Note: the PDK is modified. The flow below ran on ASAP7 with modified .lib files, in which the cells' delays, pin capacitances and power were randomly rescaled. The results are therefore not those of the original ASAP7. The other PDK files (.lef, .gds, wire RC) are unchanged.

<file path="src/rtl/apb_pkg.sv">
// ============================================================================
//  Module   : apb_pkg
//  Purpose  : Shared types and defaults for the two-requester APB master
//             (phase state encoding, default bus widths, request bundle).
//  Ports    : none (package)
//  Options  : none
//  Revision : 1.0 - initial release
// ============================================================================
`default_nettype none

package apb_pkg;

    localparam int APB_ADDR_WIDTH = 16;
    localparam int APB_DATA_WIDTH = 32;

    typedef enum logic [1:0] {
        IDLE   = 2'd0,
        SETUP  = 2'd1,
        ACCESS = 2'd2
    } state_t;

    // Request bundle at the default widths.
    typedef struct packed {
        logic                        write;
        logic [APB_ADDR_WIDTH-1:0]   addr;
        logic [APB_DATA_WIDTH-1:0]   wdata;
        logic [APB_DATA_WIDTH/8-1:0] strb;
    } apb_req_t;

endpackage

`default_nettype wire

</file>
<file path="src/rtl/apb_master_arbiter_if.sv">
// ============================================================================
//  Module   : apb_master_arbiter_if
//  Purpose  : Bundles both requester handshakes and the APB master bus.
//  Ports    : none; signals reqN_* (N=0,1), PSEL/PENABLE/PWRITE/PADDR/
//             PWDATA/PSTRB, PRDATA/PREADY/PSLVERR.
//             modport master : the arbiter's view
//             modport slave  : the requesters' and slave mux's view
//  Options  : none
//  Revision : 1.0 - initial release
// ============================================================================
`default_nettype none

interface apb_master_arbiter_if #(
    parameter int ADDR_WIDTH = 16,
    parameter int DATA_WIDTH = 32
);
    localparam int STRB_WIDTH = DATA_WIDTH / 8;

    logic                  req0_valid;
    logic                  req0_write;
    logic [ADDR_WIDTH-1:0] req0_addr;
    logic [DATA_WIDTH-1:0] req0_wdata;
    logic [STRB_WIDTH-1:0] req0_strb;
    logic                  req0_accept;
    logic                  req0_done;
    logic [DATA_WIDTH-1:0] req0_rdata;
    logic                  req0_err;

    logic                  req1_valid;
    logic                  req1_write;
    logic [ADDR_WIDTH-1:0] req1_addr;
    logic [DATA_WIDTH-1:0] req1_wdata;
    logic [STRB_WIDTH-1:0] req1_strb;
    logic                  req1_accept;
    logic                  req1_done;
    logic [DATA_WIDTH-1:0] req1_rdata;
    logic                  req1_err;

    logic                  PSEL;
    logic                  PENABLE;
    logic                  PWRITE;
    logic [ADDR_WIDTH-1:0] PADDR;
    logic [DATA_WIDTH-1:0] PWDATA;
    logic [STRB_WIDTH-1:0] PSTRB;
    logic [DATA_WIDTH-1:0] PRDATA;
    logic                  PREADY;
    logic                  PSLVERR;

    modport master (
        input  req0_valid, req0_write, req0_addr, req0_wdata, req0_strb,
        output req0_accept, req0_done, req0_rdata, req0_err,
        input  req1_valid, req1_write, req1_addr, req1_wdata, req1_strb,
        output req1_accept, req1_done, req1_rdata, req1_err,
        output PSEL, PENABLE, PWRITE, PADDR, PWDATA, PSTRB,
        input  PRDATA, PREADY, PSLVERR
    );

    modport slave (
        output req0_valid, req0_write, req0_addr, req0_wdata, req0_strb,
        input  req0_accept, req0_done, req0_rdata, req0_err,
        output req1_valid, req1_write, req1_addr, req1_wdata, req1_strb,
        input  req1_accept, req1_done, req1_rdata, req1_err,
        input  PSEL, PENABLE, PWRITE, PADDR, PWDATA, PSTRB,
        output PRDATA, PREADY, PSLVERR
    );

endinterface

`default_nettype wire

</file>
<file path="src/rtl/apb_rr_arbiter.sv">
// ============================================================================
//  Module   : apb_rr_arbiter
//  Purpose  : Two-input round-robin grant. Grant is combinational; only the
//             last-grant pointer is registered.
//  Ports    : clk, rst_n (sync, active-low)
//             valid[1:0]  : pending requests
//             update      : a grant taken this cycle should move the pointer
//             grant_valid : at least one request pending
//             grant_idx   : winning requester
//  Options  : none
//  Revision : 1.0 - initial release
// ============================================================================
`default_nettype none

module apb_rr_arbiter (
    input  logic       clk,
    input  logic       rst_n,
    input  logic [1:0] valid,
    input  logic       update,
    output logic       grant_valid,
    output logic       grant_idx
);

    logic last_grant;

    assign grant_valid = |valid;

    // On a tie the requester that did not win last time goes next;
    // otherwise the lone requester wins.
    always_comb begin
        grant_idx = valid[1];
        if (valid == 2'b11) begin
            grant_idx = ~last_grant;
        end
    end

    // Pointer starts at 1 so requester 0 takes the first tie.
    always_ff @(posedge clk) begin
        if (!rst_n) begin
            last_grant <= 1'b1;
        end else if (update && grant_valid) begin
            last_grant <= grant_idx;
        end
    end

endmodule

`default_nettype wire

</file>
<file path="src/rtl/apb_master_arbiter.sv">
// ============================================================================
//  Module   : apb_master_arbiter
//  Purpose  : Two-requester APB master. Round-robin arbitration followed by
//             APB SETUP/ACCESS sequencing with wait states; read data and
//             error status are returned to the granted requester.
//  Ports    : PCLK     - clock
//             PRESETn  - synchronous active-low reset
//             bus      - apb_master_arbiter_if.master (requesters + APB)
//  Options  : APB_TIMEOUT_EN - abort a transfer with err=1 after
//             TIMEOUT_CYCLES ACCESS cycles without PREADY.
//  Revision : 1.0 - initial release
// ============================================================================
`default_nettype none

module apb_master_arbiter
    import apb_pkg::*;
#(
    parameter int ADDR_WIDTH     = APB_ADDR_WIDTH,
    parameter int DATA_WIDTH     = APB_DATA_WIDTH,
    parameter int TIMEOUT_CYCLES = 255
) (
    input  logic                 PCLK,
    input  logic                 PRESETn,
    apb_master_arbiter_if.master bus
);

    localparam int STRB_WIDTH = DATA_WIDTH / 8;

    typedef struct packed {
        logic                  write;
        logic [ADDR_WIDTH-1:0] addr;
        logic [DATA_WIDTH-1:0] wdata;
        logic [STRB_WIDTH-1:0] strb;
    } req_t;

    if (TIMEOUT_CYCLES < 1) begin : g_timeout_check
        $error("TIMEOUT_CYCLES must be at least 1");
    end

    state_t                state;
    logic                  owner;
    logic                  arb_valid;
    logic                  arb_idx;
    req_t                  req_sel;
    logic                  xfer_end;
    logic                  xfer_err;
    logic [DATA_WIDTH-1:0] xfer_rdata;

`ifdef APB_TIMEOUT_EN
    localparam int TO_WIDTH = ($clog2(TIMEOUT_CYCLES + 1) > 8) ?
                              $clog2(TIMEOUT_CYCLES + 1) : 8;
    localparam logic [TO_WIDTH-1:0] TO_LAST = TO_WIDTH'(TIMEOUT_CYCLES - 1);
    logic [TO_WIDTH-1:0] to_cnt;
`endif

    // The pointer only moves when a grant is actually taken, i.e. in IDLE.
    apb_rr_arbiter u_arb (
        .clk         (PCLK),
        .rst_n       (PRESETn),
        .valid       ({bus.req1_valid, bus.req0_valid}),
        .update      (state == IDLE),
        .grant_valid (arb_valid),
        .grant_idx   (arb_idx)
    );

    always_comb begin
        if (arb_idx) begin
            req_sel = '{bus.req1_write, bus.req1_addr, bus.req1_wdata, bus.req1_strb};
        end else begin
            req_sel = '{bus.req0_write, bus.req0_addr, bus.req0_wdata, bus.req0_strb};
        end
    end

    // Completion of the current ACCESS cycle and the result to hand back.
    always_comb begin
        xfer_end   = bus.PREADY;
        xfer_err   = bus.PSLVERR;
        xfer_rdata = bus.PWRITE ? '0 : bus.PRDATA;
`ifdef APB_TIMEOUT_EN
        // PREADY in the last allowed cycle still wins over the abort.
        if (!bus.PREADY && (to_cnt == TO_LAST)) begin
            xfer_end   = 1'b1;
            xfer_err   = 1'b1;
            xfer_rdata = '0;
        end
`endif
    end

    always_ff @(posedge PCLK) begin
        if (!PRESETn) begin
            state           <= IDLE;
            owner           <= 1'b0;
            bus.PSEL        <= 1'b0;
            bus.PENABLE     <= 1'b0;
            bus.PWRITE      <= 1'b0;
            bus.PADDR       <= '0;
            bus.PWDATA      <= '0;
            bus.PSTRB       <= '0;
            bus.req0_accept <= 1'b0;
            bus.req0_done   <= 1'b0;
            bus.req0_rdata  <= '0;
            bus.req0_err    <= 1'b0;
            bus.req1_accept <= 1'b0;
            bus.req1_done   <= 1'b0;
            bus.req1_rdata  <= '0;
            bus.req1_err    <= 1'b0;
`ifdef APB_TIMEOUT_EN
            to_cnt          <= '0;
`endif
        end else begin
            bus.req0_accept <= 1'b0;
            bus.req1_accept <= 1'b0;
            bus.req0_done   <= 1'b0;
            bus.req1_done   <= 1'b0;
            case (state)
                IDLE: begin
                    if (arb_valid) begin
                        state       <= SETUP;
                        owner       <= arb_idx;
                        bus.PSEL    <= 1'b1;
                        bus.PENABLE <= 1'b0;
                        bus.PWRITE  <= req_sel.write;
                        bus.PADDR   <= req_sel.addr;
                        bus.PWDATA  <= req_sel.wdata;
                        bus.PSTRB   <= req_sel.write ? req_sel.strb : '0;
                        if (arb_idx) begin
                            bus.req1_accept <= 1'b1;
                        end else begin
                            bus.req0_accept <= 1'b1;
                        end
                    end
                end
                SETUP: begin
                    state       <= ACCESS;
                    bus.PENABLE <= 1'b1;
`ifdef APB_TIMEOUT_EN
                    to_cnt      <= '0;
`endif
                end
                ACCESS: begin
                    if (xfer_end) begin
                        state       <= IDLE;
                        bus.PSEL    <= 1'b0;
                        bus.PENABLE <= 1'b0;
                        if (owner) begin
                            bus.req1_done  <= 1'b1;
                            bus.req1_rdata <= xfer_rdata;
                            bus.req1_err   <= xfer_err;
                        end else begin
                            bus.req0_done  <= 1'b1;
                            bus.req0_rdata <= xfer_rdata;
                            bus.req0_err   <= xfer_err;
                        end
                    end
`ifdef APB_TIMEOUT_EN
                    else begin
                        to_cnt <= to_cnt + 1'b1;
                    end
`endif
                end
                default: begin
                    state <= IDLE;
                end
            endcase
        end
    end

endmodule

`default_nettype wire

</file>
<file path="src/flat_wrapper.sv">
// flat-port wrapper written by rule: the top's interface ports become plain ports
module apb_master_arbiter_flat import apb_pkg::*;
#(
    parameter int ADDR_WIDTH     = APB_ADDR_WIDTH,
    parameter int DATA_WIDTH     = APB_DATA_WIDTH,
    parameter int TIMEOUT_CYCLES = 255
)
  (PCLK, PRESETn, bus_req0_valid, bus_req0_write, bus_req0_addr, bus_req0_wdata, bus_req0_strb, bus_req0_accept, bus_req0_done, bus_req0_rdata, bus_req0_err, bus_req1_valid, bus_req1_write, bus_req1_addr, bus_req1_wdata, bus_req1_strb, bus_req1_accept, bus_req1_done, bus_req1_rdata, bus_req1_err, bus_PSEL, bus_PENABLE, bus_PWRITE, bus_PADDR, bus_PWDATA, bus_PSTRB, bus_PRDATA, bus_PREADY, bus_PSLVERR);
  apb_master_arbiter_if #(.ADDR_WIDTH(ADDR_WIDTH), .DATA_WIDTH(DATA_WIDTH)) bus_i ();
  input  logic PCLK;
  input  logic PRESETn;
  input wire logic [$bits(bus_i.req0_valid)-1:0] bus_req0_valid;
  input wire logic [$bits(bus_i.req0_write)-1:0] bus_req0_write;
  input wire logic [$bits(bus_i.req0_addr)-1:0] bus_req0_addr;
  input wire logic [$bits(bus_i.req0_wdata)-1:0] bus_req0_wdata;
  input wire logic [$bits(bus_i.req0_strb)-1:0] bus_req0_strb;
  output wire logic [$bits(bus_i.req0_accept)-1:0] bus_req0_accept;
  output wire logic [$bits(bus_i.req0_done)-1:0] bus_req0_done;
  output wire logic [$bits(bus_i.req0_rdata)-1:0] bus_req0_rdata;
  output wire logic [$bits(bus_i.req0_err)-1:0] bus_req0_err;
  input wire logic [$bits(bus_i.req1_valid)-1:0] bus_req1_valid;
  input wire logic [$bits(bus_i.req1_write)-1:0] bus_req1_write;
  input wire logic [$bits(bus_i.req1_addr)-1:0] bus_req1_addr;
  input wire logic [$bits(bus_i.req1_wdata)-1:0] bus_req1_wdata;
  input wire logic [$bits(bus_i.req1_strb)-1:0] bus_req1_strb;
  output wire logic [$bits(bus_i.req1_accept)-1:0] bus_req1_accept;
  output wire logic [$bits(bus_i.req1_done)-1:0] bus_req1_done;
  output wire logic [$bits(bus_i.req1_rdata)-1:0] bus_req1_rdata;
  output wire logic [$bits(bus_i.req1_err)-1:0] bus_req1_err;
  output wire logic [$bits(bus_i.PSEL)-1:0] bus_PSEL;
  output wire logic [$bits(bus_i.PENABLE)-1:0] bus_PENABLE;
  output wire logic [$bits(bus_i.PWRITE)-1:0] bus_PWRITE;
  output wire logic [$bits(bus_i.PADDR)-1:0] bus_PADDR;
  output wire logic [$bits(bus_i.PWDATA)-1:0] bus_PWDATA;
  output wire logic [$bits(bus_i.PSTRB)-1:0] bus_PSTRB;
  input wire logic [$bits(bus_i.PRDATA)-1:0] bus_PRDATA;
  input wire logic [$bits(bus_i.PREADY)-1:0] bus_PREADY;
  input wire logic [$bits(bus_i.PSLVERR)-1:0] bus_PSLVERR;
  assign bus_i.req0_valid = bus_req0_valid;
  assign bus_i.req0_write = bus_req0_write;
  assign bus_i.req0_addr = bus_req0_addr;
  assign bus_i.req0_wdata = bus_req0_wdata;
  assign bus_i.req0_strb = bus_req0_strb;
  assign bus_req0_accept = bus_i.req0_accept;
  assign bus_req0_done = bus_i.req0_done;
  assign bus_req0_rdata = bus_i.req0_rdata;
  assign bus_req0_err = bus_i.req0_err;
  assign bus_i.req1_valid = bus_req1_valid;
  assign bus_i.req1_write = bus_req1_write;
  assign bus_i.req1_addr = bus_req1_addr;
  assign bus_i.req1_wdata = bus_req1_wdata;
  assign bus_i.req1_strb = bus_req1_strb;
  assign bus_req1_accept = bus_i.req1_accept;
  assign bus_req1_done = bus_i.req1_done;
  assign bus_req1_rdata = bus_i.req1_rdata;
  assign bus_req1_err = bus_i.req1_err;
  assign bus_PSEL = bus_i.PSEL;
  assign bus_PENABLE = bus_i.PENABLE;
  assign bus_PWRITE = bus_i.PWRITE;
  assign bus_PADDR = bus_i.PADDR;
  assign bus_PWDATA = bus_i.PWDATA;
  assign bus_PSTRB = bus_i.PSTRB;
  assign bus_i.PRDATA = bus_PRDATA;
  assign bus_i.PREADY = bus_PREADY;
  assign bus_i.PSLVERR = bus_PSLVERR;
  apb_master_arbiter #(.ADDR_WIDTH(ADDR_WIDTH), .DATA_WIDTH(DATA_WIDTH), .TIMEOUT_CYCLES(TIMEOUT_CYCLES)) u_core (.PCLK(PCLK), .PRESETn(PRESETn), .bus(bus_i));
endmodule
</file>
<file path="config.mk">
export PLATFORM = asap7
export DESIGN_NAME = apb_master_arbiter_flat
export DESIGN_NICKNAME = d
export VERILOG_FILES = /design/src/rtl/apb_pkg.sv /design/src/rtl/apb_master_arbiter_if.sv /design/src/rtl/apb_rr_arbiter.sv /design/src/rtl/apb_master_arbiter.sv /design/src/flat_wrapper.sv
export SDC_FILE = /design/constraint.sdc
export NUM_CORES = 1
export LEC_CHECK = 0
export BUFFER_PORTS_ARGS = -buffer_cell BUFx4_ASAP7_75t_R
export CORE_ASPECT_RATIO = 2
export CORE_MARGIN = 1
export CORE_UTILIZATION = 45
export CORNER = TC
export DETAILED_ROUTE_END_ITERATION = 8
export GPL_TIMING_DRIVEN = 0
export HOLD_SLACK_MARGIN = 6.0
export PLACE_DENSITY_LB_ADDON = 0.1
export REMOVE_ABC_BUFFERS = 1
export SETUP_SLACK_MARGIN = 50.0
export SYNTH_ARGS = -nofsm -noshare
export SYNTH_HDL_FRONTEND = slang
export SYNTH_SLANG_ARGS = --single-unit
export TC_NLDM_LIB_FILES = /design/modified/asap7sc7p5t_AO_RVT_TT_nldm_211120.lib /design/modified/asap7sc7p5t_INVBUF_RVT_TT_nldm_220122.lib /design/modified/asap7sc7p5t_OA_RVT_TT_nldm_211120.lib /design/modified/asap7sc7p5t_SIMPLE_RVT_TT_nldm_211120.lib /design/modified/asap7sc7p5t_SEQ_RVT_TT_nldm_220123.lib
</file>
<file path="constraint.sdc">
# times in ps, capacitances in fF
create_clock -name PCLK -period 190 [get_ports PCLK]
set_input_delay 19 -clock PCLK [delete_from_list [all_inputs] [get_ports PCLK]]
set_output_delay 19 -clock PCLK [all_outputs]
set_load 10 [all_outputs]
</file>
<file path="asap7_excerpts/config.mk">
# From asap7/config.mk (excerpt)
# A value set with ?= is a default, which the design's own settings replace.
export DONT_USE_CELLS          = *x1p*_ASAP7* *xp*_ASAP7*
export DONT_USE_CELLS          += SDF* ICG*
export IO_PLACER_H             ?= M4
export IO_PLACER_V             ?= M5
export PLACE_DENSITY ?= 0.60
export MIN_ROUTING_LAYER       ?= M2
export MIN_CLK_ROUTING_LAYER   ?= M4
export MAX_ROUTING_LAYER       ?= M7
</file>
<file path="asap7_excerpts/tech.lef">
# From asap7/lef/asap7_tech_1x_201209.lef (excerpt)
LAYER M1
  TYPE ROUTING ;
  DIRECTION VERTICAL ;
  PITCH 0.036 ;
  WIDTH 0.018 ;
END M1
LAYER M2
  TYPE ROUTING ;
  DIRECTION HORIZONTAL ;
  WIDTH 0.018 ;
  PITCH 0.045 0.036 ;
END M2
LAYER M3
  TYPE ROUTING ;
  DIRECTION VERTICAL ;
  PITCH 0.036 ;
  WIDTH 0.018 ;
END M3
LAYER M4
  TYPE ROUTING ;
  DIRECTION HORIZONTAL ;
  PITCH 0.048 ;
  WIDTH 0.024 ;
END M4
LAYER M5
  TYPE ROUTING ;
  DIRECTION VERTICAL ;
  PITCH 0.048 ;
  WIDTH 0.024 ;
END M5
LAYER M6
  TYPE ROUTING ;
  DIRECTION HORIZONTAL ;
  PITCH 0.064 ;
  WIDTH 0.032 ;
END M6
LAYER M7
  TYPE ROUTING ;
  DIRECTION VERTICAL ;
  PITCH 0.064 ;
  WIDTH 0.032 ;
  TYPE ROUTING ;
  DIRECTION VERTICAL ;
END M7
# From asap7/lef/asap7sc7p5t_28_R_1x_220121a.lef (excerpt)
SITE asap7sc7p5t
  CLASS CORE ;
  SIZE 0.054 BY 0.270 ;
END asap7sc7p5t
</file>
<file path="asap7_excerpts/setRC.tcl">
# From asap7/setRC.tcl (excerpt)
# Resistance in kohm and capacitance in fF, per um of wire. Final timing uses extracted values instead.
set_layer_rc -layer M2 -resistance 4.62311E-02 -capacitance 1.84542E-01
set_layer_rc -layer M3 -resistance 3.63251E-02 -capacitance 1.53955E-01
set_layer_rc -layer M4 -resistance 2.03083E-02 -capacitance 1.89434E-01
set_layer_rc -layer M5 -resistance 1.93005E-02 -capacitance 1.71593E-01
set_layer_rc -layer M6 -resistance 1.18619E-02 -capacitance 1.76146E-01
set_layer_rc -layer M7 -resistance 1.25311E-02 -capacitance 1.47030E-01
set_wire_rc -signal -resistance 3.23151E-02 -capacitance 1.73323E-01
set_wire_rc -clock -resistance 5.13971E-02 -capacitance 1.44549E-01
</file>
<file path="asap7_excerpts/modified/cells.lib">
/* Modified .lib (not the original ASAP7 values) */
/* Excerpt of the modified library that the flow read. It holds, for a selection of cell families,
   the type with the most instances after synthesis (run 1). It also covers part of the worst setup
   path after synthesis (run 1). Delay tables are given for some arcs of that path, cut to the rows
   and columns near its slews and loads. Of an arc's conditions, only those that set its delay on
   the path are kept. Further tables are examples, with their first few index points only. All files
   have the units and conditions of the first. Everything else is left out. */
/* /design/modified/asap7sc7p5t_AO_RVT_TT_nldm_211120.lib (modified) */
library (asap7sc7p5t_AO_RVT_TT_nldm_211120) {
  delay_model : table_lookup;
  capacitive_load_unit (1,ff);
  leakage_power_unit : "1pW";
  time_unit : "1ps";
  voltage_unit : "1V";
  nom_voltage : 0.7;
  lu_table_template (delay_template_7x7_x1) {
    variable_1 : input_net_transition;
    variable_2 : total_output_net_capacitance;
  }
  cell (AO21x1_ASAP7_75t_R) {
    area : 0.08748;
    leakage_power () {
      value : 205.053;
    }
    pin (Y) {
      direction : output;
      function : "(A1 * A2) + (B)";
      timing () {
        related_pin : "A1";
        timing_sense : positive_unate;
        timing_type : combinational;
        cell_rise (delay_template_7x7_x1) {
          index_1 ("5, 10, 20");
          index_2 ("0.72, 1.44");
          values ( \
            "9.42396, 11.2736", \
            "10.0502, 11.8989", \
            "11.2004, 13.0511" \
          );
        }
      }
    }
    pin (A1) {
      direction : input;
      capacitance : 0.544905;
    }
    pin (A2) {
      direction : input;
      capacitance : 0.55862;
    }
    pin (B) {
      direction : input;
      capacitance : 0.559322;
    }
  }
}
/* /design/modified/asap7sc7p5t_INVBUF_RVT_TT_nldm_220122.lib (modified) */
library (asap7sc7p5t_INVBUF_RVT_TT_nldm_211120) {
  lu_table_template (delay_template_7x7_x1) {
    variable_1 : input_net_transition;
    variable_2 : total_output_net_capacitance;
  }
  cell (BUFx3_ASAP7_75t_R) {
    area : 0.08748;
    leakage_power () {
      value : 200.543;
    }
    pin (Y) {
      direction : output;
      function : "A";
      timing () {
        related_pin : "A";
        timing_sense : positive_unate;
        timing_type : combinational;
        cell_rise (delay_template_7x7_x1) {
          index_1 ("5, 10, 20, 40");
          index_2 ("1.44, 2.88");
          values ( \
            "12.8822, 14.9041", \
            "14.3707, 16.3826", \
            "17.1354, 19.1273", \
            "21.5268, 23.578" \
          );
        }
        cell_fall (delay_template_7x7_x1) {
          index_1 ("10, 20");
          index_2 ("5.76, 11.52");
          values ( \
            "20.4318, 26.0368", \
            "23.4972, 28.9599" \
          );
        }
      }
    }
    pin (A) {
      direction : input;
      capacitance : 0.831059;
    }
  }
  cell (INVx1_ASAP7_75t_R) {
    area : 0.04374;
    leakage_power () {
      value : 53.2052;
    }
    pin (Y) {
      direction : output;
      function : "!A";
      timing () {
        related_pin : "A";
        timing_sense : negative_unate;
        timing_type : combinational;
        cell_rise (delay_template_7x7_x1) {
          index_1 ("5, 10");
          index_2 ("0.72, 1.44");
          values ( \
            "3.868, 5.5111", \
            "4.87164, 6.5049" \
          );
        }
      }
    }
    pin (A) {
      direction : input;
      capacitance : 0.545537;
    }
  }
}
/* /design/modified/asap7sc7p5t_OA_RVT_TT_nldm_211120.lib (modified) */
library (asap7sc7p5t_OA_RVT_TT_nldm_211120) {
  lu_table_template (delay_template_7x7_x1) {
    variable_1 : input_net_transition;
    variable_2 : total_output_net_capacitance;
  }
  power_lut_template (power_template_7x7_x1) {
    variable_1 : input_transition_time;
    variable_2 : total_output_net_capacitance;
  }
  cell (OA211x2_ASAP7_75t_R) {
    area : 0.11664;
    leakage_power () {
      value : 242.422;
    }
    pin (Y) {
      direction : output;
      function : "(A1 * B * C) + (A2 * B * C)";
      timing () {
        related_pin : "B";
        timing_sense : positive_unate;
        timing_type : combinational;
        when : "(A1 * !A2 * C)";
        cell_rise (delay_template_7x7_x1) {
          index_1 ("10, 20");
          index_2 ("1.44, 2.88");
          values ( \
            "29.5676, 33.9167", \
            "32.079, 36.426" \
          );
        }
      }
      internal_power () {
        related_pin : "C";
        when : "(!A1 * A2 * B)";
        rise_power (power_template_7x7_x1) {
          index_1 ("5, 10, 20");
          index_2 ("1.44, 2.88");
          values ( \
            "0.151434, 0.156409", \
            "0.149848, 0.154934", \
            "0.148719, 0.153415" \
          );
        }
      }
    }
    pin (A1) {
      direction : input;
      capacitance : 0.439283;
    }
    pin (A2) {
      direction : input;
      capacitance : 0.465217;
    }
    pin (B) {
      direction : input;
      capacitance : 0.354431;
    }
    pin (C) {
      direction : input;
      capacitance : 0.364009;
    }
  }
}
/* /design/modified/asap7sc7p5t_SIMPLE_RVT_TT_nldm_211120.lib (modified) */
library (asap7sc7p5t_SIMPLE_RVT_TT_nldm_211120) {
  lu_table_template (delay_template_7x7_x1) {
    variable_1 : input_net_transition;
    variable_2 : total_output_net_capacitance;
  }
  power_lut_template (power_template_7x7_x1) {
    variable_1 : input_transition_time;
    variable_2 : total_output_net_capacitance;
  }
  cell (AND2x2_ASAP7_75t_R) {
    area : 0.08748;
    leakage_power () {
      value : 253.138;
    }
    pin (Y) {
      direction : output;
      function : "(A * B)";
      timing () {
        related_pin : "A";
        timing_sense : positive_unate;
        timing_type : combinational;
        cell_rise (delay_template_7x7_x1) {
          index_1 ("5, 10, 20");
          index_2 ("1.44, 2.88");
          values ( \
            "10.9881, 13.0143", \
            "11.673, 13.6931", \
            "12.9784, 14.9951" \
          );
        }
      }
    }
    pin (A) {
      direction : input;
      capacitance : 0.473659;
    }
    pin (B) {
      direction : input;
      capacitance : 0.515796;
    }
  }
  cell (NAND2x1_ASAP7_75t_R) {
    area : 0.08748;
    leakage_power () {
      value : 109.483;
    }
    pin (Y) {
      direction : output;
      function : "(!A) + (!B)";
      timing () {
        related_pin : "B";
        timing_sense : negative_unate;
        timing_type : combinational;
        cell_rise (delay_template_7x7_x1) {
          index_1 ("20, 40, 80");
          index_2 ("0.72, 1.44, 2.88");
          values ( \
            "13.4415, 16.9477, 22.878", \
            "17.9537, 22.7374, 30.1851", \
            "24.3942, 31.0035, 41.0929" \
          );
        }
      }
      internal_power () {
        related_pin : "B";
        rise_power (power_template_7x7_x1) {
          index_1 ("5, 10");
          index_2 ("0.72, 1.44, 2.88");
          values ( \
            "0.191956, 0.199592, 0.205776", \
            "0.184404, 0.190387, 0.197307" \
          );
        }
      }
    }
    pin (A) {
      direction : input;
      capacitance : 1.14861;
    }
    pin (B) {
      direction : input;
      capacitance : 1.14878;
    }
  }
  cell (NAND2x2_ASAP7_75t_R) {
    area : 0.1458;
    pin (Y) {
      direction : output;
      function : "(!A) + (!B)";
      timing () {
        related_pin : "A";
        timing_sense : negative_unate;
        timing_type : combinational;
        cell_fall (delay_template_7x7_x1) {
          index_1 ("10, 20, 40");
          index_2 ("1.44, 2.88");
          values ( \
            "8.84662, 11.0059", \
            "10.6292, 13.1646", \
            "13.2011, 16.3439" \
          );
        }
      }
    }
    pin (A) {
      direction : input;
      capacitance : 2.22958;
    }
    pin (B) {
      direction : input;
      capacitance : 2.36584;
    }
  }
  cell (NOR2x1_ASAP7_75t_R) {
    area : 0.08748;
    leakage_power () {
      value : 74.6771;
    }
    pin (Y) {
      direction : output;
      function : "(!A * !B)";
      timing () {
        related_pin : "A";
        timing_sense : negative_unate;
        timing_type : combinational;
        cell_rise (delay_template_7x7_x1) {
          index_1 ("5, 10");
          index_2 ("0.72, 1.44");
          values ( \
            "8.54645, 11.13", \
            "9.93105, 12.535" \
          );
        }
      }
    }
    pin (A) {
      direction : input;
      capacitance : 1.31178;
    }
    pin (B) {
      direction : input;
      capacitance : 1.33251;
    }
  }
  cell (OR3x2_ASAP7_75t_R) {
    area : 0.10206;
    leakage_power () {
      value : 169.76;
    }
    pin (Y) {
      direction : output;
      function : "(A) + (B) + (C)";
      timing () {
        related_pin : "C";
        timing_sense : positive_unate;
        timing_type : combinational;
        cell_fall (delay_template_7x7_x1) {
          index_1 ("10, 20");
          index_2 ("5.76, 11.52");
          values ( \
            "26.7434, 33.0528", \
            "27.9174, 34.2211" \
          );
        }
      }
    }
    pin (A) {
      direction : input;
      capacitance : 0.656521;
    }
    pin (B) {
      direction : input;
      capacitance : 0.611734;
    }
    pin (C) {
      direction : input;
      capacitance : 0.644322;
    }
  }
}
/* /design/modified/asap7sc7p5t_SEQ_RVT_TT_nldm_220123.lib (modified) */
library (asap7sc7p5t_SEQ_RVT_TT_nldm_220123) {
  lu_table_template (delay_template_7x7) {
    variable_1 : input_net_transition;
    variable_2 : total_output_net_capacitance;
  }
  power_lut_template (passive_power_template_7x1) {
    variable_1 : input_transition_time;
  }
  cell (DFFHQNx1_ASAP7_75t_R) {
    area : 0.2916;
    leakage_power () {
      value : 383.661;
    }
    pin (QN) {
      direction : output;
      function : "IQN";
      timing () {
        related_pin : "CLK";
        timing_sense : non_unate;
        timing_type : rising_edge;
        cell_rise (delay_template_7x7) {
          index_1 ("5, 10, 20");
          index_2 ("2.88, 5.76");
          values ( \
            "50.1437, 61.3221", \
            "51.5994, 62.7762", \
            "54.3367, 65.5145" \
          );
        }
      }
    }
    pin (CLK) {
      direction : input;
      capacitance : 0.531704;
      internal_power () {
        when : "(!D * !QN)";
        fall_power (passive_power_template_7x1) {
          index_1 ("5, 10");
          values ( \
            "0.441854, 0.439212" \
          );
        }
      }
    }
    pin (D) {
      direction : input;
      capacitance : 0.625881;
    }
    ff (IQN,IQNN) {
      clocked_on : "CLK";
      next_state : "!D";
    }
  }
}
</file>
Results with the modified .lib:
# Word-level counts from Yosys, hierarchy flattened
# Index checks and enable logic that the tools add are counted.
op_classes:
  n_eq_ne: 5
  muxes: 16
  n_bitwise: 2
  reduce_logical: 13
op_table:
  columns: ["cell", "count"]
  rows:
  - ["$mux 53", 1]
  - ["$mux 32", 1]
  - ["$reduce_and 3->1", 6]
  - ["$mux 1", 8]
  - ["$pmux 2 s3", 1]
  - ["$eq 2x2->1 const B", 2]
  - ["$mux 2", 2]
  - ["$mux 4", 1]
  - ["$reduce_and 2->1", 2]
  - ["$pmux 1 s3", 1]
  - ["$reduce_bool 3->1", 1]
  - ["$eq 2x1->1 const B", 1]
  - ["$logic_not 2->1", 1]
  - ["$ne 2x1->1 const B", 1]
  - ["$ne 2x2->1 const B", 1]
  - ["$not 1->1", 2]
  - ["$pmux 1 s2", 1]
  - ["$reduce_bool 2->1", 1]
  - ["$reduce_or 2->1", 1]
  - ["$logic_and 1x1->1", 1]
word_totals:
  reg_bits: 129
  input_bits: 144
  output_inout_bits: 125
  elab_cells: 53

# Longest topological paths before layout
# Gate-level depths: netlist (run 1).
logic_depth:
  word_depth: 4
  ltp_mapped: 6
  depth_no_buf: 4

# By module
# From an unflattened synthesis (run 1), not the netlist that was laid out.
unflattened:
  cells_unflattened: 772
  hier_area_um2: 89.900
by_module_without_submodules:
  columns: ["module", "n_inst", "cells_each", "area_per_inst_um2"]
  rows:
  - ["apb_master_arbiter", 1, 764, 88.996]
  - ["apb_rr_arbiter", 1, 8, 0.904]

# Worst setup path before layout (run 1)
# No wires, ideal clock.
synth_path:
  kind: "reg2reg"
  startpoint: "register u_core.state[0]"
  endpoint: "register u_core.bus.req1_rdata[25] (netlist name)"
  arrival_ps: 174.9
  required_ps: 179.8
  slack_ps: 4.9
  path_stages_with_launch: 7
  path_buffers: 2
  path_cell_list: "DFFHQNx1 -> NAND2x2 -> OR3x2 -> BUFx3 -> NAND2x1 -> OA211x2 -> BUFx3"
synth_between:
  elab_chain_len: 2
synth_rtl:
  columns: ["item", "line_no", "rtl"]
  rows:
  - ["start: declaration", "apb_master_arbiter.sv:40", "state_t state;"]
  - ["start signal: assignment", "apb_master_arbiter.sv:91", "state <= IDLE;"]
  - ["start signal: assignment", "apb_master_arbiter.sv:118", "state <= SETUP;"]
  - ["start signal: assignment", "apb_master_arbiter.sv:134", "state <= ACCESS;"]
  - ["$eq 2x2->1", "apb_master_arbiter.sv:115", "case (state)"]
  - ["$reduce_and 3->1 (no line)", null, null]
# Every way passes these cells.
# A chain may end at the register's enable or synchronous reset.

# Worst setup path after layout (run 1)
layout_path:
  startpoint: "register u_core.state[1]"
  endpoint: "register u_core.bus.PWDATA[19] (netlist name)"
layout_between:
  elab_chain_len: 2
layout_rtl:
  columns: ["item", "line_no"]
  rows:
  - ["$logic_not 2->1", "apb_master_arbiter.sv:115"]
  - ["$reduce_and 2->1 (no line)", null]
# Every way passes these cells.

# The excerpt's cells in the synthesized netlist (run 1)
synth_cells_by_type:
  columns: ["cell", "count", "total_area_um2"]
  rows:
  - ["DFFHQNx1", 129, 37.616]
  - ["INVx1", 129, 5.642]
  - ["OA211x2", 118, 13.764]
  - ["NAND2x1", 68, 5.949]
  - ["BUFx3", 61, 5.336]
  - ["AO21x1", 51, 4.461]
  - ["AND2x2", 33, 2.887]
  - ["NOR2x1", 3, 0.262]
  - ["OR3x2", 2, 0.204]
  - ["NAND2x2", 1, 0.146]
  - ["types not in the excerpt (15)", 129, 14.376]
  - ["all cells", 724, 90.644]

# Slew, load and delay along the worst setup path after synthesis (run 1)
# No wires, ideal clock.
synth_launch:
  kind: "reg2reg"
  launch_clk_at_ps: 0.0
synth_arcs:
  columns: ["cell", "pins", "edge_in_out", "in_slew_ps", "output_load_fF", "cell_delay_ps"]
  rows:
  - ["DFFHQNx1", "CLK to QN", "rise to rise", 0.0, 3.74, 52.0]
  - ["NAND2x2", "A to Y", "rise to fall", 37.1, 2.31, 14.7]
  - ["OR3x2", "C to Y", "fall to fall", 14.7, 6.57, 28.2]
  - ["BUFx3", "A to Y", "fall to fall", 18.2, 8.75, 25.8]
  - ["NAND2x1", "B to Y", "fall to rise", 20.2, 0.35, 11.7]
  - ["OA211x2", "B to Y", "rise to rise", 13.6, 0.83, 28.6]
  - ["BUFx3", "A to Y", "rise to rise", 12.3, 0.63, 13.9]
synth_path_end:
  arrival_ps: 174.9
  required_ps: 179.8
  slack_ps: 4.9

Results with the modified .lib:
==> results of run 1 <==
## logic make-up (layout without fill, tap and decap cells)
kind of cell | Yosys count | count (layout)
AOI/OAI and AO/OA | 226 | 232
buffers and inverters | 251 | 848
DFF | 129 | 129
and+or+nand+nor | 118 | 143
## timing repair
item / 4_1_cts / 5_1_grt
pin swaps: 23 / 60
gates cloned: 31 / 5
hold buffers: 235 / 63
setup buffers: 86 / 27
gates resized for setup: 282 / 30
setup endpoints to repair: 253 / 253
hold endpoints to repair: 122 / 55
## critical path: cells and delay by family (launching register included)
family | cells | cell delay [ps]
compound gates | 2 | 68
buf+inv | 2 | 40
flops | 1 | 58
simple gates | 1 | 15
## power by group through the flow
stage          clock network [uW]  logic, uW  registers (uW)
6_report                      759        800             701
5_1_grt                       787        822             702
4_1_cts                       759        743             701
3_5_place_dp                    0        526             732
3_3_place_gp                    0        523             732
2_1_floorplan                   0        351             726
## cell usage in the layout (no fill, tap or decap)
cell type       n
DFFHQNx2        2
BUFx12f         4
OR2x2           1
OR3x4           6
BUFx3          96
AND2x2         33
INVx4           2
CKINVDCx5p33    2
AO22x2         31
DFFHQNx1      125
AO22x1         18
OA211x2       124
BUFx10         18
AO221x1         4
CKINVDCx6p67    2
DFFHQNx3        2
AND3x2          1
AOI21x1         2
BUFx4         144
NAND2x1        65
INVx2           7
BUFx6f        146
AND3x1          5
OR3x1           2
NOR2x2          8
AND2x4          1
AO21x1         51
INVx5           3
NOR2x1          2
NAND2x2         6
INVx1         126
BUFx2         298
OA21x2          1
OR3x2          13
OAI21x1         1
## through the flow
step	util [%]	setup TNS (ps)
CTS	76.54	0
floorplan	-	-9979
detailed placement	56.10	-11603
global placement	55.88	-17047
global route	80.80	-16.18
finish	80.80	0
## worst paths after layout
kind	end	slack, ps	depth (start not counted)
worst max-delay path	u_core.bus.PWDATA[19]	2	5
worst max register to register	u_core.bus.PWDATA[19]	2	5
worst min register to register	u_core.bus.PADDR[4]	47	2
worst min-delay path	u_core.bus.PWDATA[6]	10	3
## sequential cells by signal (all words and copies together), names as in the netlist, 2 cells and up
signal / flops
u_core.bus.PWDATA: 32
u_core.bus.PSTRB: 4
u_core.bus.PADDR: 16
u_core.bus.req0_rdata: 32
u_core.state: 2
u_core.bus.req1_rdata: 32
## cells in the mapped netlist, types with 2 or more instances
master    count
INVx1       129
AO22x1       22
AOI21x1       2
BUFx4f        4
AND2x2       33
BUFx12f       2
AO221x1       4
AO22x2       27
AO21x1       51
DFFHQNx1    129
BUFx3        61
OR3x1         2
BUFx2        49
BUFx6f        6
OR3x2         2
AND3x1        6
NAND2x1      68
OA211x2     118
NOR2x1        3
## final cells by class
cell class | instances | area [um2]
fill | 850 | 38.32
clock buffer | 19 | 3.776
sequential | 129 | 37.70
inverter | 129 | 5.686
timing repair buffer | 687 | 67.05
tap | 148 | 4.316
clock inverter | 13 | 2.056
multi-input combinational | 375 | 40.69
## routing by layer
layer	global-route usage [%]	vias up	wire, um
M7	0	-	0
M3	28.19	755	1660
M1	-	3633	-
M5	4.754	2	150
M4	5.455	147	359
M2	27.28	5084	1075
M6	0	0	0
==> summary.md, run 1 <==
| Metric | Value |
|---|---|
| Status | `complete, no violations` |
| Arrival time at the worst endpoint | `260 ps` |
| Area growth, synth to finish | `77.93%` |
| Fmax | `5328 MHz` |
| Final Skew | `5.562 ps` |
| Remaining DRCs | `0` |
| Hold Startpoint | `bus_req0_valid` |
| Hold Crit Class | `in2reg` |
| Post-Layout Cell Count | `1500` |
| I/O pin cnt | `269` |
| First-pass GRT wire length | `4507 um` |
| 1st-iter DRT viols | `139` |
| Final GP Congestion | `0.5387` |
| Yosys top cell area share | `41.50%` |
| FP Rows | `74` |
| Leakage Power | `0.2253 uW` |
| Power Density | `14010 nW/um2` |
| Vias | `9621` |
| Crit path cell chain | `AND2x4, BUFx6f, OA211x2, BUFx3, AO22x2` |
| Final ANT Viol Nets | `0` |
| Async set-reset flop share out of synthesis | `0%` |
| Starting Density | `45.41%` |
| Psw | `860.9 uW` |
| Total global routing overflow | `0` |
| R2R Path Start | `u_core.state[1]` |
| Combinational share of power | `35.4%` |
| Clk sinks | `129` |
| Netlist cell types | `25` |
| Total chip power | `2260 uW` |
| Total GRT Usage | `13.47%` |
| Die Span Y | `22.07 um` |
| Synth warn | `1` |
| Number of hold violations in the final report | `0` |
| Max-Slew Margin vs Limit | `58.37%` |
| Post-synthesis adder-cell area fraction | `0%` |
| HPWL Detailed | `1408 um` |
| Synth Register Bits | `129` |
| Slew @ Worst Pin | `133.2 ps` |
| Tmin final | `187.7 ps` |
| Critical path's slowest cell | `DFFHQNx2` |
| Simple-gate share of the synthesized area | `11.61%` |
| Synthesized area per cell | `0.1252 um2` |
| Largest net degree at the start of global routing | `76` |
| Max Root-Sink Buffers | `2` |
| CTS tree | `done` |
| Total of max-cap violations | `0` |
| Clock transition at path regs | `14 ps` |
| Crit-path max cell delay | `58 ps` |
| Nets | `1483` |
| Final wirelength | `3246 um` |
| Int Pwr | `1399 uW` |
| Setup CP Type | `reg2reg` |
| 1st-pass router iterations | `4` |
| Port Buffers | `268` |
| Pre-CTS setup slack | `-175.0 ps` |
| Worst Path Max Fanout | `7` |
| DP Area | `112.0 um2` |
| Placed cells | `1021` |
| Synth top area cells | `DFFHQNx1 (41%), OA211x2 (15%), NAND2x1 (6.6%)` |
| Fin crit share | `98.78%` |
| Mapped cell area | `90.64 um2` |
| Worst-Skew Late Latency | `78 ps` |
| Worst hold margin | `10.33 ps` |
| Setup Viol. Count Final | `0` |
| CTS buffer count | `17` |
| Flop pwr share | `31.0%` |
| Crit end category | `flop` |
| CP startpoint kind | `flop` |
| Inserted Diodes | `0` |
| Sw frac | `38.10%` |
| Post-Syn Instances | `724` |
| Compound-Gate Fraction of Synth Area | `28.78%` |
| H-tree lvl count | `4` |
| Crit path required time | `262 ps` |
| Via/cell ratio | `6.414` |
| Routed WL per cell | `2.164 um` |
| RSZ-0062 raised after global routing | `true` |
| Root buf cell | `BUFx4` |
| Crit path from | `u_core.state[1]` |
| Design area | `161.3 um2` |
| Count of pins over their slew limit | `0` |
| Top FF cell, synth | `DFFHQNx1` |
| Core area | `199.6 um2` |
| Clock power share | `33.6%` |
| Number of global-route vias before repair | `8745` |
| Final WS setup | `2.310 ps` |
| VDD IR max | `7555 uV` |
| Die area | `265.6 um2` |
| Fraction of layout cells with a size suffix above 1 | `70.34%` |
| Largest family of logic cells by synthesized area | `compound AO/OA/AOI/OAI gates` |
| Post-synthesis xor/xnor area fraction | `0%` |
| Die X | `12.04 um` |
| Synth area leader | `DFFHQNx1` |
| Register area share after synthesis | `41.50%` |
Power figures use the tool's default switching activity.
==> run 2, diff against run 1 <==
HOLD_SLACK_MARGIN = not set   (was 6.0)
PLACE_DENSITY = 0.8   (was not set)
PLACE_DENSITY_LB_ADDON = not set   (was 0.1)
REMOVE_ABC_BUFFERS = not set   (was 1)
Results with the modified .lib:
==> run 2 against run 1 <==
  * The flow now finishes with violations (negative setup slack)
  * Combinational power down 3.1%
  * Total power down 2.3%
  * Worst setup slack worse by 15 ps
  * Clock skew down 0.54 ps
  * Fmax down 7.3%
  * Global-route usage up 1.2 points
  * Clock-buffer cell count unchanged
  * Clock power down 4.2%
  * Wire length up 1.6%
  * Critical path depth up 1
==> summary.md, run 2 (synthesis results as in run 1) <==
| Metric | Value |
|---|---|
| Status | `finished, violations left` |
| Failing checks | `negative setup slack` |
| Power Density | `13750 nW/um2 (-1.8%)` |
| M3 wire length | `1662 um (+0.12%)` |
| Nets | `1480 (-0.20%)` |
| Worst Path Max Fanout | `8 (+1)` |
| CP startpoint kind | `flop` |
| M3 GRT Util | `31.83% (+3.6 points)` |
| RSZ-0062 raised after global routing | `true` |
| Setup Viol. Count Final | `111 (+111)` |
| Fillers | `772 (-9.2%)` |
| Max-Slew Margin vs Limit | `78.90% (+21 points)` |
| Final ANT Viol Nets | `0 (unchanged)` |
| Port Buffers | `268 (unchanged)` |
| Worst hold margin | `2.439 ps (-7.887 ps)` |
| Area growth, synth to finish | `77.06%` |
| Psw | `824.2 uW (-4.3%)` |
| Area of the multi-input gates | `37.16 um2 (-8.7%)` |
| Final core utilization | `80.41% (-0.39 points)` |
| Largest net degree at the start of global routing | `17 (-78%)` |
| Inserted Diodes | `0 (unchanged)` |
| Sw frac | `37.34% (-0.76 points)` |
| H-tree lvl count | `4 (unchanged)` |
| GR Util M2 | `28.41% (+1.1 points)` |
| Slew @ Worst Pin | `67.50 ps (-65.70 ps)` |
| Final WS setup | `-12.50 ps (-14.81 ps)` |
| Combinational share of power | `35.1% (-0.3 points)` |
| Setup CP Type | `reg2reg` |
| Final wirelength | `3298 um (+1.6%)` |
| Reg2reg path depth | `6 (+1)` |
| Design area | `160.5 um2 (-0.49%)` |
| Fmax | `4938 MHz (-7.3%)` |
| Largest regs | `u_core.bus.PWDATA (32), u_core.bus.req0_rdata (32), u_core.bus.req1_rdata (32)` |
| Int Pwr | `1383 uW (-1.1%)` |
| Hold Startpoint | `bus_PRDATA[11]` |
| Flop pwr share | `31.9% (+0.9 points)` |
| Syn nets | `868` |
| Via/cell ratio | `6.372 (-0.65%)` |
| Die X | `12.04 um (unchanged)` |
| Total chip power | `2207 uW (-2.3%)` |
| Fin crit share | `106.6% (+7.8 points)` |
| VDD IR max | `7069 uV (-6.4%)` |
| Crit path required time | `260 ps (-2 ps)` |
| Final Skew | `5.018 ps (-0.5447 ps)` |
| Final GP Congestion | `0.5519 (+2.5%)` |
| Crit end category | `flop` |
| Flop-to-flop setup slack | `-13 ps (-15 ps)` |
| Worst R2R End | `u_core.bus.PWDATA[20]` |
| Starting Density | `45.41% (unchanged)` |
| Setup TNS | `-860.4 ps (-860.4 ps)` |
| Count of pins over their slew limit | `0 (unchanged)` |
| Fraction of layout cells with a size suffix above 1 | `71.46% (+1.1 points)` |
| Tmin final | `202.5 ps (+14.81 ps)` |
| Commonest non-fill, non-tap cell in the layout | `BUFx2` |
| Clock power share | `32.9% (-0.7 points)` |
| Root buf cell | `BUFx4` |
| Total of max-cap violations | `0 (unchanged)` |
| DP Area | `123.3 um2 (+10%)` |
| Max Root-Sink Buffers | `2 (unchanged)` |
| FP Rows | `74 (unchanged)` |
| CTS tree | `done` |
| Hold Path Cell Cnt | `4 (+1)` |
| Remaining DRCs | `0 (unchanged)` |
| HPWL Detailed | `1812 um (+29%)` |
| Routed WL per cell | `2.203 um (+1.8%)` |
| R2R Path Start | `u_core.state[0]` |
| Total GRT Usage | `14.70% (+1.2 points)` |
| Worst-Skew Late Latency | `77 ps (about the same)` |
| Clock transition at path regs | `13 ps (about the same)` |
| Vias | `9539 (-0.85%)` |
| Core area | `199.6 um2 (unchanged)` |
| Number of global-route vias before repair | `9455 (+8.1%)` |
| M2 wire length | `1043 um (-3.0%)` |
| M4 usage | `5.780% (+0.33 points)` |
| M4 WL | `411 um (+14%)` |
| Total global routing overflow | `0 (unchanged)` |
| Die area | `265.6 um2 (unchanged)` |
| Number of hold violations in the final report | `0 (unchanged)` |
| First-pass GRT wire length | `4919 um (+9.1%)` |
| 1st-iter DRT viols | `206 (+48%)` |
| Hold Crit Class | `in2reg` |
| CTS buffer count | `17 (unchanged)` |
| Commonest cells after routing, fill and taps aside | `BUFx2 (267), BUFx3 (149), BUFx6f (148), BUFx4 (144), DFFHQNx1 (126)` |
| Leakage Power | `0.2352 uW (+4.4%)` |
| End of the worst hold path | `u_core.bus.req1_rdata[11]` |
| I/O pin cnt | `269 (unchanged)` |
| Clk sinks | `129 (unchanged)` |
| Arrival time at the worst endpoint | `273 ps (+13 ps)` |
| 1st-pass router iterations | `4 (unchanged)` |
| GRT busiest layer | `M3` |
| Register area | `37.66 um2 (-0.12%)` |
| Die Span Y | `22.07 um (unchanged)` |
==> run 2: cell count changes in the layout (fill, tap and decap cells not counted), moves of 4 or more <==
cell / previous run / this run
BUFx3: 96 / 149
BUFx2: 298 / 267
OR3x2: 13 / 2
OR3x4: 6 / 0
AO22x1: 18 / 0
NOR2x2: 8 / 1
AO22x2: 31 / 49
OA211x2: 124 / 118
NAND2x2: 6 / 2
INVx4: 2 / 6
==> run 2: area by class of cell <==
type                            count  share of cell area [%]
Timing Repair Buffer              593                   36.46
Sequential cell                   129                   23.46
Multi-Input combinational cell    344                   23.16
Buffer                            122                   7.549
Inverter                          129                   3.597
Tap cell                          148                   2.689
Clock buffer                       19                   2.353
Clock inverter                     13                  0.7358
==> run 2: worst max path at each step <==
stage / from / end / slack, ps
final: u_core.state[0] / u_core.bus.PWDATA[20] / -13
after global routing: u_core.state[0] / u_core.bus.req0_rdata[28] / -16
after CTS: u_core.state[0] / u_core.bus.req1_rdata[3] / -9
after detailed placement: u_core.state[0] / u_core.bus.req1_rdata[6] / -6
after global placement: u_core.state[1] / u_core.bus.PENABLE / -5
after floorplan: u_core.state[0] / u_core.bus.req1_rdata[10] / 6
==> run 2: worst max-delay path: stages, from the launching register on <==
cell      delay [ps]
DFFHQNx1          54
BUFx3             22
AND2x4            11
OA211x2           46
BUFx6f            26
BUFx6f            19
AO22x2            15
==> run 2: timing repair <==
action,in CTS,in global routing
hold buffers,229,1
setup buffers,63,25
hold endpoints to repair,60,1
pin swaps,12,3
cloned,7,0
setup endpoints to repair,252,253
gates resized for setup,300,17
==> run 2: routing by layer <==
metal | vias to the layer above | part of all wire [%]
M5 | 2 | 5.3
M3 | 833 | 50
M2 | 4963 | 32
M7 | - | 0.12
M6 | 2 | 0
M4 | 172 | 12
M1 | 3567 | -
==> run 2: through the flow <==
stage / setup WS (ps) / std cells
final: -12.50 / 1497
after global routing: -16.06 / 1497
after CTS: -9.268 / 1471
after detailed placement: -5.639 / 1140
after global placement: -4.986 / 1140
after floorplan: 5.573 / 724
==> run 2: power by group through the flow <==
| stage | combinational [uW] | sequential, uW | clock [uW] |
|---|---|---|---|
| global route | 795 | 707 | 752 |
| detailed placement | 579 | 721 | 0 |
| global placement | 576 | 721 | 0 |
| floorplan | 406 | 718 | 0 |
| finish | 775 | 705 | 727 |
| CTS | 742 | 703 | 725 |
==> run 3, diff against run 2 <==
TNS_END_PERCENT = 10   (was not set)
Results with the modified .lib:
==> run 3 against run 2 <==
  * The run still ends with negative setup slack unresolved
  * Clock skew down 0.30 ps
  * Register-to-register slack about the same
  * Fmax up 0.61%
  * Via count down 6.0%
  * First-iteration DRC count down 12%
  * Clock power up 2%
  * Wire length down 7.3%
  * Critical endpoint is now u_core.bus.PENABLE
==> summary.md, run 3 (synthesis results as in run 1) <==
| Metric | Value |
|---|---|
| Status | `finished, violations left` |
| Failing checks | `negative setup slack` |
| Max-Slew Margin vs Limit | `79.32% (+0.42 points)` |
| Crit path cell chain | `BUFx3, AND2x4, OA21x2, NOR2x2, OA211x2, BUFx3` |
| Commonest cells after routing, fill and taps aside | `BUFx2 (270), BUFx4 (144), BUFx6f (142), INVx1 (130), DFFHQNx1 (127)` |
| Crit end category | `flop` |
| Final wirelength | `3058 um (-7.3%)` |
| Final GP Congestion | `0.5685 (+3.0%)` |
| CP startpoint kind | `flop` |
| Fillers | `773 (+0.13%)` |
| Setup TNS | `-926.3 ps (-65.90 ps)` |
| Power Density | `14300 nW/um2 (+4.0%)` |
| RSZ-0062 raised after global routing | `true` |
| Syn nets | `868 (unchanged)` |
| Slew @ Worst Pin | `66.17 ps (-1.335 ps)` |
| Post-Layout Cell Count | `1417 (-5.3%)` |
| Arrival time at the worst endpoint | `276 ps (+3 ps)` |
| HPWL Detailed | `1827 um (+0.86%)` |
| H-tree lvl count | `4 (unchanged)` |
| Die X | `12.04 um (unchanged)` |
| Crit-path max cell delay | `54 ps (about the same)` |
| Die Span Y | `22.07 um (unchanged)` |
| Number of global-route vias before repair | `8815 (-6.8%)` |
| Remaining DRCs | `0 (unchanged)` |
| Core area | `199.6 um2 (unchanged)` |
| Total of max-cap violations | `0 (unchanged)` |
| Hold Crit Class | `in2reg` |
| Vias | `8965 (-6.0%)` |
| Fin crit share | `105.9% (-0.65 points)` |
| Area growth, synth to finish | `68.62%` |
| Clk sinks | `129 (unchanged)` |
| Leakage Power | `0.2182 uW (-7.2%)` |
| Count of pins over their slew limit | `0 (unchanged)` |
| Max Root-Sink Buffers | `2 (unchanged)` |
| Final WS setup | `-11.27 ps (+1.235 ps)` |
| VDD IR max | `7847 uV (+11%)` |
| Most frequent CP cell | `BUFx3` |
| Critical path's slowest cell | `DFFHQNx1` |
| First-pass GRT wire length | `4654 um (-5.4%)` |
| Largest regs | `u_core.bus.PWDATA (32), u_core.bus.req0_rdata (32), u_core.bus.req1_rdata (32)` |
| Total GRT Usage | `13.83% (-0.87 points)` |
| Final core utilization | `76.57% (-3.8 points)` |
| Total global routing overflow | `0 (unchanged)` |
| Setup Viol. Count Final | `120 (+8.1%)` |
| Die area | `265.6 um2 (unchanged)` |
| CTS buffer count | `17 (unchanged)` |
| GRT busiest layer | `M3` |
| Fraction of layout cells with a size suffix above 1 | `68.79% (-2.7 points)` |
| Starting Density | `45.41% (unchanged)` |
| Worst-Skew Late Latency | `77 ps (about the same)` |
| Routed WL per cell | `2.158 um (-2.0%)` |
| Worst hold margin | `4.243 ps (+1.804 ps)` |
| Pre-CTS setup slack | `-11.72 ps (-6.080 ps)` |
| M4 usage | `8.248% (+2.5 points)` |
| 1st-iter DRT viols | `181 (-12%)` |
| Area of the multi-input gates | `37.30 um2 (+0.35%)` |
| Crit-path leading delay family | `compound AO/OA/AOI/OAI gates` |
| Worst Path Buf+Inv | `2 (-1)` |
| Tmin final | `201.3 ps (-1.235 ps)` |
| Commonest non-fill, non-tap cell in the layout | `BUFx2` |
| Register area | `37.65 um2 (about the same)` |
| Root buf cell | `BUFx4` |
| Inserted Diodes | `0 (unchanged)` |
| Nets | `1400 (-5.4%)` |
| Fmax | `4969 MHz (+0.61%)` |
| Largest net degree at the start of global routing | `17 (unchanged)` |
| Setup CP Type | `reg2reg` |
| Via/cell ratio | `6.327 (-0.71%)` |
| Port Buffers | `268 (unchanged)` |
| Clock transition at path regs | `13 ps (about the same)` |
| Crit path required time | `265 ps (+5 ps)` |
| FP Rows | `74 (unchanged)` |
| M3 GRT Util | `28.94% (-2.9 points)` |
| Worst Path Max Fanout | `5 (-3)` |
| 1st-pass router iterations | `4 (unchanged)` |
| I/O pin cnt | `269 (unchanged)` |
| Final ANT Viol Nets | `0 (unchanged)` |
| Placed cells | `1140 (unchanged)` |
| Final Skew | `4.714 ps (-0.3033 ps)` |
| CTS tree | `done` |
| GR Util M2 | `25.41% (-3.0 points)` |
| Number of hold violations in the final report | `0 (unchanged)` |
run 3: changes by cell type in the layout (fill, tap and decap cells not counted), sizes merged:
| cell | before | now |
|---|---|---|
| CKINVDC | 1 | 0 |
| NOR2 | 4 | 5 |
| BUF | 734 | 654 |
run 3: worst min-delay path, delay by kind of cell:
| family | cells | cell delay (ps) |
|---|---|---|
| and+or+nand+nor | 1 | 11 |
| AOI/OAI and AO/OA | 1 | 31 |
| buffers and inverters | 2 | 33 |
run 3: where the power goes:
part	leakage [uW]	internal, uW	switching [uW]
combinational	0.163	330	409
sequential	0.0480	682	23.8
clock	0.00684	365	375
total	0.218	1380	808
run 3: layout make-up:
| class | count | share of cell area (%) |
|---|---|---|
| Clock inverter | 12 | 0.5914 |
| Sequential cell | 129 | 24.63 |
| Buffer | 122 | 7.822 |
| Multi-Input combinational cell | 345 | 24.40 |
| Clock buffer | 20 | 2.604 |
| Tap cell | 148 | 2.824 |
| Inverter | 129 | 3.711 |
| Timing Repair Buffer | 512 | 33.42 |
run 3: path summary, 6_finish.rpt:
path,slack [ps],from,cells past startpoint,endpoint
setup / recovery,-11,u_core.state[0],6,u_core.bus.PENABLE
hold / removal,4,bus_PRDATA[6],4,u_core.bus.req0_rdata[6]
setup reg to reg,-11,u_core.state[0],6,u_core.bus.PENABLE
hold reg to reg,47,u_core.bus.PWDATA[5],2,u_core.bus.PWDATA[5]
run 3: through the flow:
| step | total power, uW | cell area [um2] |
|---|---|---|
| floorplan | 1117 | 91.05 |
| global placement | 1289 | 122.7 |
| detailed placement | 1292 | 122.7 |
| CTS | 2165 | 152.1 |
| global route | 2231 | 152.8 |
| finish | 2186 | 152.8 |
run 3: what timing repair did:
| item | CTS | global route |
|---|---|---|
| pin swaps | 60 | 22 |
| gates cloned | 4 | 1 |
| gates resized for setup | 310 | 4 |
| setup buffers | 7 | 1 |
| hold buffers | 228 | 4 |
| endpoints found under the hold margin | 59 | 4 |
| setup endpoints to repair | 252 | 252 |
run 3: metal layers:
| layer | up-vias | wire [um] |
|---|---|---|
| M1 | 3408 | - |
| M2 | 4616 | 948 |
| M3 | 800 | 1508 |
| M4 | 139 | 449 |
| M5 | 2 | 150 |
| M6 | 0 | 0 |
| M7 | - | 0 |
